<file path="src/rtl/fir_control_unit_pkg.sv">
// Shared types and register-file map for the 4-tap FIR sequencer.
package fir_ctrl_pkg;

  typedef enum logic [2:0] {
    OP_NOP   = 3'd0,
    OP_COPY  = 3'd1,
    OP_LOAD  = 3'd2,
    OP_CLEAR = 3'd3,
    OP_ADD   = 3'd4,
    OP_SUB   = 3'd5,
    OP_MUL   = 3'd6
  } op_t;

  // LOADC and LOADC_E decode identically; the split only remembers where to return.
  typedef enum logic [4:0] {
    S_IDLE, S_EIDLE,
    S_SHIFT3, S_SHIFT2, S_SHIFT1, S_LOADS, S_ZERO,
    S_MUL0, S_ADD0, S_MUL1, S_ADD1, S_MUL2, S_ADD2, S_MUL3, S_ADD3,
    S_LOADC, S_LOADC_E
  } state_t;

  localparam logic [3:0] ACC       = 4'd0;
  localparam logic [3:0] SAMP_BASE = 4'd1;
  localparam logic [3:0] COEF_BASE = 4'd5;
  localparam logic [3:0] TEMP      = 4'd9;

  function automatic logic [3:0] samp_reg(input logic [1:0] k);
    return SAMP_BASE + {2'b00, k};
  endfunction

  function automatic logic [3:0] coef_reg(input logic [1:0] k);
    return COEF_BASE + {2'b00, k};
  endfunction

endpackage

</file>
<file path="src/rtl/fir_control_unit_if.sv">
// Host request / datapath control bundle between the FIR sequencer and its neighbours.
interface fir_control_unit_if;
    logic       data_ready;
    logic       lc;
    logic       overflow;
    logic       cnt_up;
    logic       modwait;
    logic       err;
    logic [2:0] op;
    logic [3:0] src1;
    logic [3:0] src2;
    logic [3:0] dest;

    modport master (
        output data_ready, lc, overflow,
        input  cnt_up, modwait, err, op, src1, src2, dest
    );

    modport slave (
        input  data_ready, lc, overflow,
        output cnt_up, modwait, err, op, src1, src2, dest
    );
endinterface

</file>
<file path="src/rtl/fir_control_unit_tap_index_counter.sv">
// Wrapping coefficient-slot counter with synchronous active-low reset and enable.
module tap_index_counter #(
    parameter logic [1:0] LAST = 2'd3
) (
    input  logic       clk,
    input  logic       n_reset,
    input  logic       en,
    output logic [1:0] count
);

    // NOTE: state is assigned with <= so every flop samples pre-edge values.
    always_ff @(posedge clk) begin
        if (!n_reset) begin
            count <= 2'd0;
        end else if (en) begin
            count <= (count == LAST) ? 2'd0 : count + 2'd1;
        end
    end

endmodule

</file>
<file path="src/rtl/fir_control_unit.sv">
// Moore sequencer issuing per-cycle opcodes and register selects to the FIR datapath.
module fir_control_unit
    import fir_ctrl_pkg::*;
#(
    parameter int NUM_TAPS = 4
) (
    input logic               clk,
    input logic               n_reset,
    fir_control_unit_if.slave bus
);

    localparam logic [1:0] LAST_TAP = 2'(NUM_TAPS - 1);

    state_t     state, state_next;
    logic [1:0] idx;
    op_t        op;

    tap_index_counter #(.LAST(LAST_TAP)) u_idx (
        .clk     (clk),
        .n_reset (n_reset),
        .en      (state == S_LOADC || state == S_LOADC_E),
        .count   (idx)
    );

    always_ff @(posedge clk) begin
        if (!n_reset) state <= S_IDLE;
        else          state <= state_next;
    end

    // NOTE: every always_comb output gets a default first so no path infers a latch.
    always_comb begin
        state_next = state;
        case (state)
            S_IDLE:    if (bus.data_ready) state_next = S_SHIFT3;
                       else if (bus.lc)    state_next = S_LOADC;
            S_EIDLE:   if (bus.data_ready) state_next = S_SHIFT3;
                       else if (bus.lc)    state_next = S_LOADC_E;
            S_SHIFT3:  state_next = S_SHIFT2;
            S_SHIFT2:  state_next = S_SHIFT1;
            S_SHIFT1:  state_next = S_LOADS;
            S_LOADS:   state_next = S_ZERO;
            S_ZERO:    state_next = S_MUL0;
            S_MUL0:    state_next = S_ADD0;
            S_ADD0:    state_next = bus.overflow ? S_EIDLE : S_MUL1;
            S_MUL1:    state_next = S_ADD1;
            S_ADD1:    state_next = bus.overflow ? S_EIDLE : S_MUL2;
            S_MUL2:    state_next = S_ADD2;
            S_ADD2:    state_next = bus.overflow ? S_EIDLE : S_MUL3;
            S_MUL3:    state_next = S_ADD3;
            S_ADD3:    state_next = bus.overflow ? S_EIDLE : S_IDLE;
            S_LOADC:   state_next = S_IDLE;
            S_LOADC_E: state_next = S_EIDLE;
            default:   state_next = S_IDLE;
        endcase
    end

    always_comb begin
        op          = OP_NOP;
        bus.src1    = ACC;
        bus.src2    = ACC;
        bus.dest    = ACC;
        bus.cnt_up  = 1'b0;
        bus.modwait = 1'b1;
        bus.err     = 1'b0;
        case (state)
            S_IDLE:   bus.modwait = 1'b0;
            S_EIDLE:  begin bus.modwait = 1'b0; bus.err = 1'b1; end
            S_SHIFT3: begin op = OP_COPY; bus.src1 = samp_reg(2'd2); bus.dest = samp_reg(2'd3); end
            S_SHIFT2: begin op = OP_COPY; bus.src1 = samp_reg(2'd1); bus.dest = samp_reg(2'd2); end
            S_SHIFT1: begin op = OP_COPY; bus.src1 = samp_reg(2'd0); bus.dest = samp_reg(2'd1); end
            S_LOADS:  begin op = OP_LOAD; bus.dest = SAMP_BASE; bus.cnt_up = 1'b1; end
            S_ZERO:   op = OP_CLEAR;
            S_MUL0:   begin op = OP_MUL; bus.src1 = samp_reg(2'd0); bus.src2 = coef_reg(2'd0); bus.dest = TEMP; end
            S_MUL1:   begin op = OP_MUL; bus.src1 = samp_reg(2'd1); bus.src2 = coef_reg(2'd1); bus.dest = TEMP; end
            S_MUL2:   begin op = OP_MUL; bus.src1 = samp_reg(2'd2); bus.src2 = coef_reg(2'd2); bus.dest = TEMP; end
            S_MUL3:   begin op = OP_MUL; bus.src1 = samp_reg(2'd3); bus.src2 = coef_reg(2'd3); bus.dest = TEMP; end
            S_ADD0, S_ADD1, S_ADD2, S_ADD3:
                      begin op = OP_ADD; bus.src2 = TEMP; end
            S_LOADC, S_LOADC_E:
                      begin op = OP_LOAD; bus.dest = coef_reg(idx); end
            default:  bus.modwait = 1'b0;
        endcase
    end

    assign bus.op = op;

endmodule

</file>
<file path="src/flat_wrapper.sv">
// flat-port wrapper written by rule: the top's interface ports become plain ports
module fir_control_unit_flat import fir_ctrl_pkg::*;
#(
    parameter int NUM_TAPS = 4
)
  (clk, n_reset, bus_data_ready, bus_lc, bus_overflow, bus_cnt_up, bus_modwait, bus_err, bus_op, bus_src1, bus_src2, bus_dest);
  fir_control_unit_if bus_i ();
  input logic clk;
  input logic n_reset;
  input wire logic [$bits(bus_i.data_ready)-1:0] bus_data_ready;
  input wire logic [$bits(bus_i.lc)-1:0] bus_lc;
  input wire logic [$bits(bus_i.overflow)-1:0] bus_overflow;
  output wire logic [$bits(bus_i.cnt_up)-1:0] bus_cnt_up;
  output wire logic [$bits(bus_i.modwait)-1:0] bus_modwait;
  output wire logic [$bits(bus_i.err)-1:0] bus_err;
  output wire logic [$bits(bus_i.op)-1:0] bus_op;
  output wire logic [$bits(bus_i.src1)-1:0] bus_src1;
  output wire logic [$bits(bus_i.src2)-1:0] bus_src2;
  output wire logic [$bits(bus_i.dest)-1:0] bus_dest;
  assign bus_i.data_ready = bus_data_ready;
  assign bus_i.lc = bus_lc;
  assign bus_i.overflow = bus_overflow;
  assign bus_cnt_up = bus_i.cnt_up;
  assign bus_modwait = bus_i.modwait;
  assign bus_err = bus_i.err;
  assign bus_op = bus_i.op;
  assign bus_src1 = bus_i.src1;
  assign bus_src2 = bus_i.src2;
  assign bus_dest = bus_i.dest;
  fir_control_unit #(.NUM_TAPS(NUM_TAPS)) u_core (.clk(clk), .n_reset(n_reset), .bus(bus_i));
endmodule
</file>
<file path="config.mk">
export PLATFORM = ihp-sg13g2
export DESIGN_NAME = fir_control_unit_flat
export DESIGN_NICKNAME = d
export VERILOG_FILES = /design/src/rtl/fir_control_unit_pkg.sv /design/src/rtl/fir_control_unit_if.sv /design/src/rtl/fir_control_unit_tap_index_counter.sv /design/src/rtl/fir_control_unit.sv /design/src/flat_wrapper.sv
export SDC_FILE = /design/constraint.sdc
export NUM_CORES = 1
export LEC_CHECK = 0
export BUFFER_PORTS_ARGS = -buffer_cell sg13g2_buf_2
export CORE_AREA = 20 20 83 86
export DETAILED_ROUTE_END_ITERATION = 7
export DIE_AREA = 0 0 103 106
export PLACE_DENSITY = 0.71
export SETUP_SLACK_MARGIN = 0.02
export SLEW_MARGIN = 30
export SYNTH_ARGS = -nofsm -noshare
export SYNTH_HDL_FRONTEND = slang
export SYNTH_HIERARCHICAL = 1
export SYNTH_SLANG_ARGS = --single-unit
</file>
<file path="constraint.sdc">
create_clock -name clk -period 1.3 [get_ports clk]
set_input_delay 0.26 -clock clk [delete_from_list [all_inputs] [get_ports clk]]
set_output_delay 0.26 -clock clk [all_outputs]
set_load 0.01 [all_outputs]
</file>
<file path="ihp-sg13g2_excerpts/config.mk">
# Some lines of ihp-sg13g2/config.mk
# The design's config.mk overrides what is set with ?=.
export DONT_USE_CELLS += \
sg13g2_lgcp_1 \
sg13g2_sighold \
sg13g2_slgcp_1 \
sg13g2_dfrbp_2
export CORE_MARGIN ?= 17.5
export PLACE_DENSITY ?= 0.65
export MIN_ROUTING_LAYER    ?= Metal2
export MAX_ROUTING_LAYER    ?= Metal5
</file>
<file path="ihp-sg13g2_excerpts/tech.lef">
# Some lines of ihp-sg13g2/lef/sg13g2_tech.lef
LAYER Metal1
  TYPE ROUTING ;
  DIRECTION HORIZONTAL ;
  PITCH 0.42 ;
  WIDTH 0.16 ;
END Metal1
LAYER Metal2
  TYPE ROUTING ;
  DIRECTION VERTICAL ;
  PITCH 0.48 ;
  WIDTH 0.20 ;
END Metal2
LAYER Metal3
  TYPE ROUTING ;
  DIRECTION HORIZONTAL ;
  PITCH 0.42 ;
  WIDTH 0.20 ;
END Metal3
LAYER Metal4
  TYPE ROUTING ;
  DIRECTION VERTICAL ;
  PITCH 0.48 ;
  WIDTH 0.20 ;
END Metal4
LAYER Metal5
  TYPE ROUTING ;
  DIRECTION HORIZONTAL ;
  PITCH 0.42 ;
  WIDTH 0.20 ;
END Metal5
# Some lines of ihp-sg13g2/lef/sg13g2_stdcell.lef
SITE CoreSite
  CLASS CORE ;
  SIZE 0.48 BY 3.78 ;
END CoreSite
</file>
<file path="ihp-sg13g2_excerpts/setRC.tcl">
# Some lines of ihp-sg13g2/setRC.tcl
# Resistance in kohm and capacitance in pF, per um of wire. Final timing uses extracted values instead.
set_layer_rc -layer Metal2 -resistance 2.53519E-03 -capacitance 1.69121E-04
set_layer_rc -layer Metal3 -resistance 1.54329E-03 -capacitance 1.82832E-04
set_layer_rc -layer Metal4 -resistance 6.31424E-04 -capacitance 1.66454E-04
set_layer_rc -layer Metal5 -resistance 6.84051E-04 -capacitance 8.57431E-05
set_wire_rc -signal -resistance 2.07259E-03 -capacitance 1.73072E-04
set_wire_rc -clock -resistance 2.48603E-03 -capacitance 1.44812E-04
</file>
<file path="ihp-sg13g2_excerpts/cells.lib">
/* Excerpt of the cell library that the flow read, with its values unchanged. It holds, for a
   selection of cell families, the type with the most instances after synthesis (run 1). It also
   covers part of the worst setup path after layout (run 1). Delay tables are given for some arcs of
   that path, cut to the rows and columns near its slews and loads. Where several tables fit an
   arc's edges, the slowest sets its delay; tables that set no delay on this path are left out.
   Further tables are examples, with their first few index points only. Other cells, attributes and
   tables are omitted. */
/* ihp-sg13g2/lib/sg13g2_stdcell_typ_1p20V_25C.lib */
library (sg13g2_stdcell_typ_1p20V_25C) {
  delay_model : table_lookup;
  capacitive_load_unit (1,pf);
  leakage_power_unit : "1pW";
  time_unit : "1ns";
  voltage_unit : "1V";
  nom_temperature : 25;
  nom_voltage : 1.2;
  operating_conditions (sg13g2_stdcell_typ_1p20V_25C) {
    process : 1;
    temperature : 25;
    voltage : 1.2;
  }
  power_lut_template (POWER_7x7ds1) {
    variable_1 : input_transition_time;
    variable_2 : total_output_net_capacitance;
  }
  lu_table_template (TIMING_DELAY_7x7ds1) {
    variable_1 : input_net_transition;
    variable_2 : total_output_net_capacitance;
  }
  cell (sg13g2_a21oi_1) {
    area : 9.072;
    cell_leakage_power : 114.477;
    pin (Y) {
      direction : "output";
      function : "!((A1*A2)+B1)";
      max_capacitance : 0.3;
      internal_power () {
        related_pin : "B1";
        rise_power (POWER_7x7ds1) {
          index_1 ("0.0186, 0.0966");
          index_2 ("0.001, 0.0234");
          values ( \
            "0.00220478, 0.00264468", \
            "0.00214634, 0.00240001" \
          );
        }
      }
    }
    pin (A1) {
      direction : "input";
      capacitance : 0.00301392;
    }
    pin (A2) {
      direction : "input";
      capacitance : 0.00304949;
    }
    pin (B1) {
      direction : "input";
      capacitance : 0.00287829;
    }
  }
  cell (sg13g2_a22oi_1) {
    area : 10.8486;
    pin (Y) {
      direction : "output";
      function : "!((A1*A2)+(B1*B2))";
      max_capacitance : 0.3;
      timing () {
        related_pin : "B1";
        timing_sense : negative_unate;
        timing_type : combinational;
        when : "(A1 * !A2)";
        cell_fall (TIMING_DELAY_7x7ds1) {
          index_1 ("0.0186, 0.0966");
          index_2 ("0.001, 0.0234");
          values ( \
            "0.0392895, 0.132523", \
            "0.0650739, 0.169775" \
          );
        }
      }
    }
    pin (A1) {
      direction : "input";
      capacitance : 0.00310361;
    }
    pin (A2) {
      direction : "input";
      capacitance : 0.00309569;
    }
    pin (B1) {
      direction : "input";
      capacitance : 0.00303787;
    }
    pin (B2) {
      direction : "input";
      capacitance : 0.00301539;
    }
  }
  cell (sg13g2_buf_2) {
    area : 9.072;
    pin (X) {
      direction : "output";
      function : "A";
      max_capacitance : 0.6;
      timing () {
        related_pin : "A";
        timing_sense : positive_unate;
        timing_type : combinational;
        cell_rise (TIMING_DELAY_7x7ds1) {
          index_1 ("0.0186, 0.0966");
          index_2 ("0.001, 0.0468, 0.078");
          values ( \
            "0.0560683, 0.126202, 0.169967", \
            "0.0935084, 0.164723, 0.20844" \
          );
        }
      }
    }
    pin (A) {
      direction : "input";
      capacitance : 0.00261926;
    }
  }
  cell (sg13g2_dfrbpq_2) {
    area : 50.8032;
    pin (Q) {
      direction : "output";
      function : "IQ";
      max_capacitance : 0.6;
      timing () {
        related_pin : "CLK";
        timing_sense : non_unate;
        timing_type : rising_edge;
        cell_fall (TIMING_DELAY_7x7ds1) {
          index_1 ("0.0186, 0.0966");
          index_2 ("0.001, 0.0468");
          values ( \
            "0.166796, 0.229169", \
            "0.204373, 0.266674" \
          );
        }
      }
    }
    pin (CLK) {
      direction : "input";
      capacitance : 0.00277906;
    }
    pin (D) {
      direction : "input";
      capacitance : 0.00142328;
    }
    pin (RESET_B) {
      direction : "input";
      capacitance : 0.00513072;
    }
    ff (IQ,IQN) {
      clear : "RESET_B'";
      clocked_on : "CLK";
      next_state : "D";
    }
  }
  cell (sg13g2_nor2_1) {
    area : 7.2576;
    cell_leakage_power : 82.9235;
    pin (Y) {
      direction : "output";
      function : "!(A+B)";
      max_capacitance : 0.3;
      timing () {
        related_pin : "B";
        timing_sense : negative_unate;
        timing_type : combinational;
        cell_rise (TIMING_DELAY_7x7ds1) {
          index_1 ("0.0186, 0.0966");
          index_2 ("0.001, 0.0234");
          values ( \
            "0.0354437, 0.167884", \
            "0.0583183, 0.203188" \
          );
        }
      }
    }
    pin (A) {
      direction : "input";
      capacitance : 0.00304068;
    }
    pin (B) {
      direction : "input";
      capacitance : 0.00291906;
    }
  }
  cell (sg13g2_o21ai_1) {
    area : 9.072;
    cell_leakage_power : 126.64;
    pin (Y) {
      direction : "output";
      function : "!((A1+A2)*B1)";
      max_capacitance : 0.3;
      timing () {
        related_pin : "A2";
        timing_sense : negative_unate;
        timing_type : combinational;
        cell_rise (TIMING_DELAY_7x7ds1) {
          index_1 ("0.0186, 0.0966");
          index_2 ("0.001, 0.0234");
          values ( \
            "0.0584838, 0.216364", \
            "0.0878974, 0.251992" \
          );
        }
      }
      internal_power () {
        related_pin : "B1";
        rise_power (POWER_7x7ds1) {
          index_1 ("0.0186, 0.0966");
          index_2 ("0.001, 0.0234, 0.039");
          values ( \
            "0.00172614, 0.00224959, 0.00224182", \
            "0.00156982, 0.00200902, 0.00204874" \
          );
        }
      }
    }
    pin (A1) {
      direction : "input";
      capacitance : 0.00337155;
    }
    pin (A2) {
      direction : "input";
      capacitance : 0.0033406;
    }
    pin (B1) {
      direction : "input";
      capacitance : 0.00320963;
    }
  }
  cell (sg13g2_xor2_1) {
    area : 14.5152;
    pin (X) {
      direction : "output";
      function : "(A^B)";
      max_capacitance : 0.3;
      timing () {
        related_pin : "A";
        timing_sense : positive_unate;
        timing_type : combinational;
        when : "!B";
        cell_fall (TIMING_DELAY_7x7ds1) {
          index_1 ("0.0186, 0.0966");
          index_2 ("0.001, 0.0234, 0.039");
          values ( \
            "0.0876569, 0.14919, 0.184604", \
            "0.116582, 0.179129, 0.214719" \
          );
        }
      }
    }
    pin (A) {
      direction : "input";
      capacitance : 0.00574527;
    }
    pin (B) {
      direction : "input";
      capacitance : 0.00513561;
    }
  }
}
</file>
# Word level (Yosys, flattened, before mapping)
# Cells that the tools add are included.
op_classes:
  n_addsub: 2
  n_eq_ne: 19
  n_mux: 17
  n_reduce_logical: 12
op_table:
  columns: ["operator", "count"]
  rows:
  - ["5-bit case mux with 16 select lines", 1]
  - ["5-bit by 4-bit == test with 1-bit output, second input constant", 8]
  - ["4-bit case mux with 6 select lines", 1]
  - ["5-bit by 3-bit == test with 1-bit output, second input constant", 4]
  - ["5-bit two-way mux", 4]
  - ["4-bit case mux with 5 select lines", 1]
  - ["3-bit case mux with 5 select lines", 1]
  - ["15-bit OR reduction", 1]
  - ["4-bit two-way mux", 3]
  - ["3-bit case mux with 4 select lines", 1]
  - ["5-bit by 2-bit == test with 1-bit output, second input constant", 2]
  - ["2-bit OR reduction", 4]
  - ["4-bit OR reduction", 2]
  - ["3-bit != test, second input constant", 2]
  - ["3-bit OR reduction", 2]
  - ["5-bit by 1-bit == test with 1-bit output, second input constant", 1]
  - ["5-bit == test, second input constant", 1]
  - ["5-bit logical NOT", 1]
  - ["3-bit by 2-bit adder with 4-bit output, first input constant", 1]
  - ["1-bit two-way mux", 4]
  - ["2-bit by 1-bit adder with 2-bit output, second input constant", 1]
  - ["2-bit == test, second input constant", 1]
  - ["2-bit two-way mux", 1]
  - ["2-bit AND reduction", 1]
  - ["1-bit logical OR", 1]
word_totals:
  register_bits: 7
  in_bits: 5
  output_inout_bits: 18
  wordCells: 52

# Longest topological paths before layout
# Gate-level depths: netlist (run 1).
depth:
  ltp_word: 3
  mapped_depth: 7
  mapped_depth_nobuf: 6

# Cells and area by module
# The synthesis (run 1) kept the hierarchy.
by_module_without_submodules:
  columns: ["mod", "n_inst", "cells_each", "area_each_um2", "seq_area_each_um2"]
  rows:
  - ["fir_control_unit", 1, 127, 1572.9, 244.9]
  - ["tap_index_counter", 1, 9, 176.0, 98.0]

# Worst setup path after synthesis (run 1)
# No wires, ideal clock.
synth_path:
  path_kind: "flip-flop to flip-flop"
  startpoint: "register u_core.state[0]"
  endpoint: "register u_core.u_idx.count[0]"
  setup_ps: 116
  t_arrival_ps: 882
  t_required_ps: 1184
  slack_ps: 302
  stages_incl_launch_ff: 7
  n_path_buf: 1
  synth_period_minus_slack_ps: 998
  path_cell_list: "dfrbpq_1 -> buf_16 -> nor4_2 -> nand2_1 -> o21ai_1 -> xor2_1 -> and2_1"
synth_via:
  elab_chain_cells: 2
  word_cells_on_any_way: 3
  classes_between: "eq/ne (2); reduce/logical (1)"
synth_rtl:
  columns: ["element", "line_no", "rtl"]
  rows:
  - ["start: declaration", "fir_control_unit.sv:14", "state_t state, state_next;"]
  - ["start signal: assignment", "fir_control_unit.sv:27", "else state <= state_next;"]
  - ["5-bit by 4-bit == test with 1-bit output / 5-bit == test (equally long branches)", "fir_control_unit.sv:21", ".en (state == S_LOADC || state == S_LOADC_E),"]
  - ["1-bit logical OR *", "fir_control_unit.sv:21", null]
  - ["end signal: assignment", "fir_control_unit_tap_index_counter.sv:16", "count <= (count == LAST) ? 2'd0 : count + 2'd1;"]
  - ["end: declaration", "fir_control_unit_tap_index_counter.sv:8", "output logic [1:0] count"]
# Every way passes the cells marked *; elsewhere a longest branch is shown, timed or not.
# A chain may end at the register's enable or synchronous reset.

# Worst setup path in the final report (run 1)
layout_path:
  startpoint: "register u_core.state[0]"
  endpoint: "output bus_src1[0]"
layout_via:
  elab_chain_cells: 3
  word_cells_on_any_way: 11
  classes_between: "eq/ne (7); mux (1); reduce/logical (3)"
layout_rtl:
  columns: ["element", "line_no", "rtl"]
  rows:
  - ["5-bit by 3-bit == test with 1-bit output (tied with other cells)", "fir_control_unit.sv:65", "case (state)"]
  - ["2-bit OR reduction (no source line)", null, null]
  - ["3-bit case mux with 4 select lines *", "fir_control_unit.sv:65", null]
  - ["end: declaration", "flat_wrapper.sv:17", "output wire logic [$bits(bus_i.src1)-1:0] bus_src1;"]
# Marked as above.

# The excerpt's cells in the synthesized netlist (run 1)
synth_cells_by_type:
  columns: ["cell", "count", "area_um2"]
  rows:
  - ["o21ai_1", 13, 117.9]
  - ["nor2_1", 11, 79.8]
  - ["a21oi_1", 10, 90.7]
  - ["a22oi_1", 6, 65.1]
  - ["xor2_1", 3, 43.5]
  - ["buf_2", 2, 18.1]
  - ["types not in the excerpt (28)", 91, 1333.6]
  - ["all cells", 136, 1748.9]

# Worst setup path after layout (run 1), arc by arc
# Loads are pin plus wire capacitance. Wire resistance can move a delay away from a plain table lookup.
layout_launch:
  path_kind: "flip-flop to output port"
  launch_clock_arrival_ns: 0.1604
layout_arcs:
  columns: ["cell", "pins", "edges", "input_wire_delay_ns", "input_slew_ns", "fanout", "load_cap_pF", "cell_delay_ns", "t_out_ns"]
  rows:
  - ["dfrbpq_2", "CLK to Q", "rise to fall", 0.0000, 0.0616, 7, 0.0359, 0.2346, 0.3950]
  - ["buf_2", "A to X", "fall to fall", 0.0006, 0.0677, 7, 0.0359, 0.1311, 0.5267]
  - ["xor2_1", "A to X", "fall to fall", 0.0005, 0.0676, 1, 0.0038, 0.1137, 0.6409]
  - ["o21ai_1", "A2 to Y", "fall to rise", 0.0000, 0.0551, 1, 0.0038, 0.0925, 0.7334]
  - ["a22oi_1", "B1 to Y", "rise to fall", 0.0000, 0.0777, 1, 0.0043, 0.0738, 0.8072]
  - ["nor2_1", "B to Y", "fall to rise", 0.0000, 0.0631, 1, 0.0048, 0.0722, 0.8794]
  - ["buf_2", "A to X", "rise to rise", 0.0000, 0.0668, 1, 0.0133, 0.0982, 0.9777]
layout_capture:
  t_arrival_ns: 0.9779
  t_required_ns: 1.0400
  slack_ns: 0.0621

==> results of run 1 <==
==> cell usage in the layout, fill, tap and decap left out <==
master    Yosys  final
xor2_1        3      3
tiehi         2      7
nand3_1       7      7
mux2_1        2      2
nor2_2        2      3
buf_2         2     29
nor2b_1       5      5
a21o_1        2      2
nand3b_1      3      3
buf_8         3      3
nand2_2       2      2
nand2b_1      7      7
inv_1         5      6
nor4_1        2      2
inv_2         2      2
o21ai_1      13     13
dfrbpq_1      7      2
and4_1        1      1
tielo         1      1
a22oi_1       6      6
inv_8         1      1
and2_1        6      6
nor2_1       11     10
nor2b_2       1      1
or2_1         1      1
nand2_1      10     10
nor4_2        5      5
buf_1         1     14
a21oi_1      10     10
nor3_1        2      2
buf_4         3      2
xnor2_1       1      1
dfrbpq_2      0      5
nand4_1       5      5
==> cells in the mapped netlist (all sizes together) <==
master,number,share of area
or2,1,0.0052
nor4,7,0.075
a22oi,6,0.037
mux2,2,0.021
nand2,12,0.054
nor2b,6,0.033
nand3b,3,0.022
tiehi,2,0.0083
nand4,5,0.031
and4,1,0.0083
nor3,2,0.010
dfrbpq,7,0.20
nor2,13,0.058
o21ai,13,0.067
a21o,2,0.015
nand3,7,0.036
and2,6,0.031
tielo,1,0.0041
a21oi,10,0.052
nand2b,7,0.036
xor2,3,0.025
xnor2,1,0.0083
inv,8,0.034
buf,11,0.13
==> final cells by class <==
cell class	count	area, um2
inverters	8	59.9
clock inverters	1	5.44
tie cells	8	58.1
multi-input cells	107	1100
flip-flops and latches	7	352
fillers	234	1740
clock buffers	3	27.2
repair buffers	45	437
==> worst register-to-register path: stages, from the launching register on <==
cell and delay [ps]:
dfrbpq_2 240, buf_1 140, nor2b_2 110, nand2_1 80, o21ai_1 170, xor2_1 150
and2_1 100
==> how the worst max path moves through the flow <==
stage	to	cells after the start
floorplan	u_core/u_idx/count[0]$_SDFFE_PN0P_	6
global placement	bus_dest[3]	5
finish	bus_src1[0]	6
global route	bus_src1[0]	6
detailed placement	bus_src1[0]	6
CTS	bus_src1[0]	6
==> logic make-up (layout without fill, tap and decap cells) <==
group	after synthesis	after routing	synth area share
flops	7	7	0.196
simple gates	70	70	0.400
xor+xnor	4	4	0.0332
mux	2	2	0.0207
other cells	3	8	0.0124
compound gates	31	31	0.171
buf+inv	19	57	0.166
==> metal layers <==
layer,part of all wire,vias up,global-route usage
Metal1,-,552,-
Metal2,0.56,512,0.148
Metal3,0.40,47,0.0744
Metal4,0.045,0,0.00184
Metal5,0,-,0
==> repair_timing <==
action                                  in CTS  in global routing
hold buffers                                 0                  0
cloned                                       0                  0
setup buffers                                0                  3
pin swaps                                    0                  7
gates resized for setup                      8                 14
endpoints found under the setup margin       9                 11
==> stage by stage <==
stage	setup slack (ps)	total power, uW
2_1_floorplan	302	1240
6_report	62.1	1740
4_1_cts	0.296	1630
3_5_place_dp	129	1480
5_1_grt	3.55	1860
3_3_place_gp	181	1460
==> flip-flops by register name, indices dropped and copies added (netlist names) <==
name,flops
u_core/state,5
u_core/u_idx/count,2
==> report_power, final <==
part           internal (uW)  switching, uW  total (uW)
clock network           48.3           64.5         113
registers                375           57.7         433
logic                    552            640        1190
total                    976            762        1740
==> results.toml, run 1 <==
[clock_tree]
cts.sinks = 7
cts_buffer_depth = 2
numCtsBuffers = 3
cts.clk_slew.worst_paths_ps = 60
cts_tree = "done"
cts-root-buf = "buf_2"
ctsHtreeMaxLevel = 1
clk_latency_ps = 160

[worst_setup_path]
r2r-start = "u_core/state[4]$_SDFFE_PN0P_"
ff2ff_path_depth = 6
cp.arrival_ps = 980
r2r_end = "u_core/u_idx/count[0]$_SDFFE_PN0P_"
slowest_stage = "dfrbpq_2"
path_max_fanout = 7
crit_buf_inv = 2
worst_path_largest_cell_delay_ps = 230
crit_path_frequent_cell = "buf_2"
cp-startpoint = "u_core/state[0]$_SDFFE_PN0P_"
r2r_setup_slack_ps = 210
crit_chain = "buf_2 -> xor2_1 -> o21ai_1 -> a22oi_1 -> nor2_1 -> buf_2"
cpLargestDelayFamily = "flip-flops"
cp.required_ps = 1040
critPathLaunchType = "flop"
critPathKind = "reg -> out"
end_kind = "output pin"

[power_and_ir_drop]
worst_ir_drop_vdd_v = 0.0111
power_density_nw_per_um2 = 853
leakagePower_uw = 0.117

[synthesis]
synth_area_per_cell_um2 = 12.9
synthCells = 136
synth_seq_cells = 7
ys_types = 34
yosysWarnings = 5
syn_area_um2 = 1750
seq_area_frac_synth = 0.196

[status]
status = "complete, no violations"

[timing]
fin_crit_sh = 0.952
slew-limit-headroom = 0.911
max_freq_mhz = 808
finalCriticalPeriod_ps = 1240
drv_fanout = 0
rsz0062_at_grt = "yes"
drv_slew = 0
finalSetupViolCount = 0
hold_violations = 0
setup-tns-final_ps = 0
clock_skew_ps = 4.38
hold_ws_ps = 274
tightest_slew_ps = 223

[final_layout]
final_util = 0.540
synthToLayoutAreaGrowth_pct = 16.5
fin_nets = 185
num_antenna_cells = 0
stdcell_count = 179
final_cell_area_um2 = 2040
final_layout_size_suffix_gt1_frac = 0.296

[global_route]
overflow = 0
grt_max_degree = 9
antenna_found_initial = 0
grtUsageTotal = 0.0532
grt_pass1_vias = 1033
grt_pass1_wl_um = 6510

[floorplanning]
pin_count = 23
fp.dieW_um = 103
n_tap_cell = 0
initial_core_util = 0.463
row_count = 16
die_h_um = 106
die_area_um2 = 10900
core_um2 = 3770

[drt]
vias_per_cell = 6.21
metal3_length_um = 1710
totalWireLength_um = 4290
wl_metal2_um = 2390
drt_iter0_drc = 101
dr.pass1.iters = 4
drcViolationCount = 0
wl_metal4_um = 192
wire_per_inst_um = 24.0
vias = 1111
antenna_left = 0

[run]
drv_cap = 0

[placement]
portBuffers = 21
place_inst = 172
placedInstanceArea_um2 = 1900
hpwl_um = 3220
gp_congestion = 0.473

[min_path]
worstHoldEndpoint = "u_core/state[4]$_SDFFE_PN0P_"
hold_depth = 2
min-delay-start = "bus_lc"
hold_class = "in -> reg"
(Power assumes the default switching activity.)
==> inputs of run 2 (changes only) <==
--- a/config.mk
+++ b/config.mk
@@ -6,10 +6,11 @@
 export NUM_CORES = 1
 export LEC_CHECK = 0
 export BUFFER_PORTS_ARGS = -buffer_cell sg13g2_buf_2
-export CORE_AREA = 20 20 83 86
+export CAP_MARGIN = 40
+export CORE_MARGIN = 20
+export CORE_UTILIZATION = 35
 export DETAILED_ROUTE_END_ITERATION = 7
-export DIE_AREA = 0 0 103 106
-export PLACE_DENSITY = 0.71
+export PLACE_DENSITY = 0.59
 export SETUP_SLACK_MARGIN = 0.02
 export SLEW_MARGIN = 30
 export SYNTH_ARGS = -nofsm -noshare
==> run 2 against run 1 <==
  * Combinational power rose by 5%
  * Flip-flop and latch count unchanged
  * Sequential power increased by 1%
  * Via count decreased by 2.9%
  * Clock power up 33%
  * Die area grew 12%
  * Critical endpoint unchanged
  * Non-clock buffer count up 6
  * Clock-buffer cell count stayed put
  * Worst setup slack worse by 27 ps
  * Largest power group unchanged
  * Register-to-register slack worse by 20 ps
==> results.toml, run 2 (synthesized netlist as in run 1, its figures left out) <==
[worst_setup_path]
cp-startpoint = "u_core/state[0]$_SDFFE_PN0P_"
r2r_setup_slack_ps = 190
cp.arrival_ps = 1010
worstSetupEndpoint = "bus_src1[0]"
slowest_stage = "dfrbpq_2"
cp.required_ps = 1040
cp_num_cells = 7
critPathKind = "reg -> out"
path_max_fanout = 8
ff2ff_path_depth = 7
end_kind = "output pin"
worst_path_largest_cell_delay_ps = 200
cpLargestDelayFamily = "buffers and inverters"
r2r-start = "u_core/state[2]$_SDFFE_PN0P_"
r2r_end = "u_core/u_idx/count[0]$_SDFFE_PN0P_"
critPathLaunchType = "flop"
crit_buf_inv = 3
crit_chain = "buf_8 -> buf_16 -> xor2_1 -> o21ai_1 -> a22oi_1 -> nor2_1 -> buf_2"

[min_path]
hold_class = "in -> reg"
hold_depth = 2

[drt]
totalWireLength_um = 4100
wire_per_inst_um = 22.1
vias_per_cell = 5.83
drt_iter0_drc = 81
wl_metal4_um = 122
dr.pass1.iters = 4
metal3_length_um = 1810
antenna_left = 0
wl_metal2_um = 2160
vias = 1079
drcViolationCount = 0

[timing]
hold_ws_ps = 271
hold_violations = 0
drv_slew = 0
clock_skew_ps = 4.64
rsz0062_at_grt = "yes"
max_freq_mhz = 790
worst_slack_ps = 34.9
tightest_slew_ps = 238
fin_crit_sh = 0.973
finalCriticalPeriod_ps = 1270
slew-limit-headroom = 0.905
drv_fanout = 0
finalSetupViolCount = 0

[power_and_ir_drop]
leakagePower_uw = 0.156
power_density_nw_per_um2 = 853
worst_ir_drop_vdd_v = 0.00491

[floorplanning]
die_h_um = 111
initial_core_util = 0.388
fp.dieW_um = 111
die_area_um2 = 12300
core_um2 = 4500
n_tap_cell = 0
row_count = 17
pin_count = 23

[placement]
preCtsSetupSlack_ps = 126
gp_congestion = 0.488
placedInstanceArea_um2 = 1910
place_inst = 169
hpwl_um = 3150
portBuffers = 21

[clock_tree]
cts-root-buf = "buf_4"
cts_tree = "done"
numCtsBuffers = 3
cts_buffer_depth = 2
ctsHtreeMaxLevel = 1
cts.clk_slew.worst_paths_ps = 40
clk_latency_ps = 170
cts.sinks = 7

[run]
drv_cap = 0

[final_layout]
largest_reg_flops = 5
largestRegisters = "u_core/state: 5 flops, u_core/u_idx/count: 2 flops"
synthToLayoutAreaGrowth_pct = 23.0
final_cell_mix = "buf_2, buf_1, o21ai_1"
num_antenna_cells = 0
final_layout_size_suffix_gt1_frac = 0.297
top_register = "u_core/state"
fin_nets = 191
final_common_cell = "buf_2"
final_cell_area_um2 = 2150
final_util = 0.478
stdcell_count = 185

[status]
status = "complete, no violations"

[global_route]
grt_max_degree = 9
overflow = 0
grtUsageTotal = 0.0466
antenna_found_initial = 0
grt_pass1_vias = 1125
grt_pass1_wl_um = 6540
==> run 2: changes by cell type in the layout (fill, tap and decap cells not counted) <==
cell / change
buf_2: -4
inv_4: +1
nor4_1: -1
buf_1: +6
nand2_1: -1
buf_4: +3
nor4_2: +1
buf_16: +1
inv_2: -1
nand2_2: +1
==> run 2: layout make-up <==
class	count	area, um2
Multi-Input combinational cell	107	1110
Clock buffer	3	43.5
Sequential cell	7	352
Inverter	8	63.5
Fill cell	299	2350
Tie cell	8	58.1
Clock inverter	1	5.44
Timing Repair Buffer	51	517
==> run 2: metrics by stage <==
stage               power, uW  TNS [ps]
finish                   1840         0
global route             1970      -109
global placement         1510         0
detailed placement       1500         0
floorplan                1240         0
CTS                      1700         0
==> run 2: where the power goes <==
group | internal, uW | switching (uW)
Sequential | 377 | 61.8
Combinational | 604 | 643
Clock | 86.8 | 62.7
==> run 2: worst reg2reg max path, stage delays in order, from the launching register on <==
cell	delay, ps
dfrbpq_2	220
buf_8	90
buf_1	80
nor2b_2	150
nand2_1	80
o21ai_1	160
xor2_1	140
and2_1	90
==> run 2: worst min-delay path by stage <==
stage,startpoint,endpoint,slack (ps)
2_1_floorplan,n_reset,u_core/u_idx/count[0]$_SDFFE_PN0P_,350
3_3_place_gp,u_core/u_idx/count[1]$_SDFFE_PN0P_,u_core/u_idx/count[1]$_SDFFE_PN0P_,380
3_5_place_dp,u_core/state[0]$_SDFFE_PN0P_,u_core/state[1]$_SDFFE_PN0P_,400
4_1_cts,bus_lc,u_core/state[4]$_SDFFE_PN0P_,280
5_1_grt,bus_lc,u_core/state[4]$_SDFFE_PN0P_,270
6_report,bus_lc,u_core/state[4]$_SDFFE_PN0P_,270
==> run 2: repair_timing <==
action	4_1_cts	5_1_grt
endpoints found under the setup margin	10	12
resized for setup	10	11
cloned	0	0
hold buffers	0	0
pin swaps	2	11
setup buffers	3	9
==> run 2: per-layer routing <==
layer / vias up / GRT usage / part of all wire
Metal3: 27 / 0.0765 / 0.44
Metal2: 489 / 0.114 / 0.53
Metal5: - / 0 / 0
Metal4: 0 / 0.000391 / 0.030
Metal1: 563 / - / -
==> inputs of run 3 (changes only) <==
--- a/config.mk
+++ b/config.mk
@@ -10,7 +10,7 @@
 export CORE_MARGIN = 20
 export CORE_UTILIZATION = 35
 export DETAILED_ROUTE_END_ITERATION = 7
-export PLACE_DENSITY = 0.59
+export PLACE_DENSITY_LB_ADDON = 0.15
 export SETUP_SLACK_MARGIN = 0.02
 export SLEW_MARGIN = 30
 export SYNTH_ARGS = -nofsm -noshare
==> run 3 against run 2 <==
  * Sequential share of layout area about the same
  * Worst setup slack better by 18 ps
  * Combinational power down 3%
  * First-iteration DRC count up 100%
  * Flip-flop and latch count stayed put
  * Final area decreased by 0.17%
  * Clock skew down 3.9 ps
  * Non-clock buffer count rose by 4
  * Global-route usage down 0.19 points
  * Register-to-register slack barely moved
  * Maximum frequency up 1.5%
  * Via count rose by 1.4%
  * Largest cell class unchanged
==> results.toml, run 3 (synthesized netlist as in run 1, its figures left out) <==
[final_layout]
num_antenna_cells = 0
final_cell_area_um2 = 2150
largest_reg_flops = 5
final_cell_mix = "buf_2, buf_1, o21ai_1"
largestRegisters = "u_core/state: 5 flops, u_core/u_idx/count: 2 flops"
multiInputGateArea_um2 = 1130
final_common_cell = "buf_2"
fill_cells = 294
top_register = "u_core/state"
seq_area_um2 = 352
final_layout_size_suffix_gt1_frac = 0.328
fin_nets = 195
synthToLayoutAreaGrowth_pct = 22.8
final_util = 0.477

[power_and_ir_drop]
clockPowerShare = 0.080
power_density_nw_per_um2 = 833
netSwitchingFraction = 0.430
p_switching_uw = 770
pwr-share-comb = 0.678
leakagePower_uw = 0.156
p_seq_frac = 0.242
power.total_uw = 1790
worst_ir_drop_vdd_v = 0.00855
internal_power_uw = 1020

[timing]
fin_crit_sh = 0.959
hold_violations = 0
finalCriticalPeriod_ps = 1250
hold_ws_ps = 275
finalSetupViolCount = 0
drv_fanout = 0
tightest_slew_ps = 245
rsz0062_at_grt = "yes"
drv_slew = 0
max_freq_mhz = 802
slew-limit-headroom = 0.902
clock_skew_ps = 0.690

[worst_setup_path]
slowest_stage = "dfrbpq_2"
worst_path_largest_cell_delay_ps = 210
cp.arrival_ps = 990
ff2ff_path_depth = 6
path_max_fanout = 6
crit_path_frequent_cell = "o21ai_1"
end_kind = "output pin"
crit_chain = "buf_8 -> nand2b_1 -> o21ai_1 -> a22oi_1 -> o21ai_1 -> buf_2"
critPathLaunchType = "flop"
cp.required_ps = 1040
critPathKind = "reg -> out"

[drt]
wl_metal4_um = 60
antenna_left = 0
vias = 1094
wire_per_inst_um = 22.9
totalWireLength_um = 4330
drcViolationCount = 0
metal3_length_um = 1920
dr.pass1.iters = 4
vias_per_cell = 5.79
drt_iter0_drc = 164
wl_metal2_um = 2360

[global_route]
grt_util_metal3 = 0.0747
busiest_layer = "Metal2"
antenna_found_initial = 0
use_metal4 = 0
grt_pass1_wl_um = 6310
grt_max_degree = 9
grtUsageTotal = 0.0447
use_metal2 = 0.108
grt_pass1_vias = 1042
overflow = 0

[clock_tree]
cts.sinks = 7
numCtsBuffers = 3
cts-hold-fix-buffers = 0
ctsHtreeMaxLevel = 1
clk_latency_ps = 160
cts.clk_slew.worst_paths_ps = 40
cts_buffer_depth = 2
cts_tree = "done"
cts-root-buf = "buf_4"

[floorplanning]
pin_count = 23
core_um2 = 4500
fp.dieW_um = 111
initial_core_util = 0.388
n_tap_cell = 0
die_h_um = 111
die_area_um2 = 12300
row_count = 17

[placement]
placedInstanceArea_um2 = 1900
hpwl_um = 3200
gp_congestion = 0.506
portBuffers = 21

[min_path]
hold_depth = 2
hold_class = "in -> reg"

[run]
drv_cap = 0

[status]
status = "complete, no violations"
[run 3: worst paths after layout]
kind | from | endpoint | slack, ps
max | u_core/state[2]$_SDFFE_PN0P_ | bus_dest[1] | 50
max reg2reg | u_core/state[4]$_SDFFE_PN0P_ | u_core/u_idx/count[0]$_SDFFE_PN0P_ | 190
min reg2reg | u_core/u_idx/count[1]$_SDFFE_PN0P_ | u_core/u_idx/count[1]$_SDFFE_PN0P_ | 440
min | bus_lc | u_core/state[4]$_SDFFE_PN0P_ | 280
[run 3: repair_timing]
action                                  in CTS  in global routing
endpoints found under the setup margin       9                 10
resized for setup                            6                 18
setup buffers                                1                 13
pin swaps                                    1                  6
[run 3: final cells by class]
type	count	area share
inverter	8	0.0296
clock inverter	1	0.00253
tie	8	0.0270
sequential	7	0.164
timing repair buffer	55	0.231
multi-input combinational	107	0.525
clock buffer	3	0.0203
[run 3: per-stage QoR]
step / TNS, ps / instances / setup WS, ps
after floorplan: 0 / 141 / 302
after global placement: 0 / 171 / 150
after detailed placement: 0 / 171 / 116
after CTS: 0 / 176 / 16.5
after global routing: -25.7 / 189 / -22.9
final: 0 / 189 / 53.3
[run 3: metal layers]
metal	up-vias	share of wire
Metal1	571	-
Metal2	500	0.54
Metal3	23	0.44
Metal4	0	0.014
Metal5	-	0
[run 3: power by group through the flow]
stage          Sequential (uW)  Combinational (uW)  Clock (uW)
6_report                   433                1210         142
5_1_grt                    441                1320         157
4_1_cts                    431                1110         149
3_5_place_dp               423                1060           0
3_3_place_gp               425                1060           0
2_1_floorplan              412                 826           0
[run 3: critical path: cells and delay by family (launching register included)]
family / cells / cell delay (ps)
buf+inv: 2 / 200
flops: 1 / 210
simple gates: 1 / 70
compound gates: 3 / 350
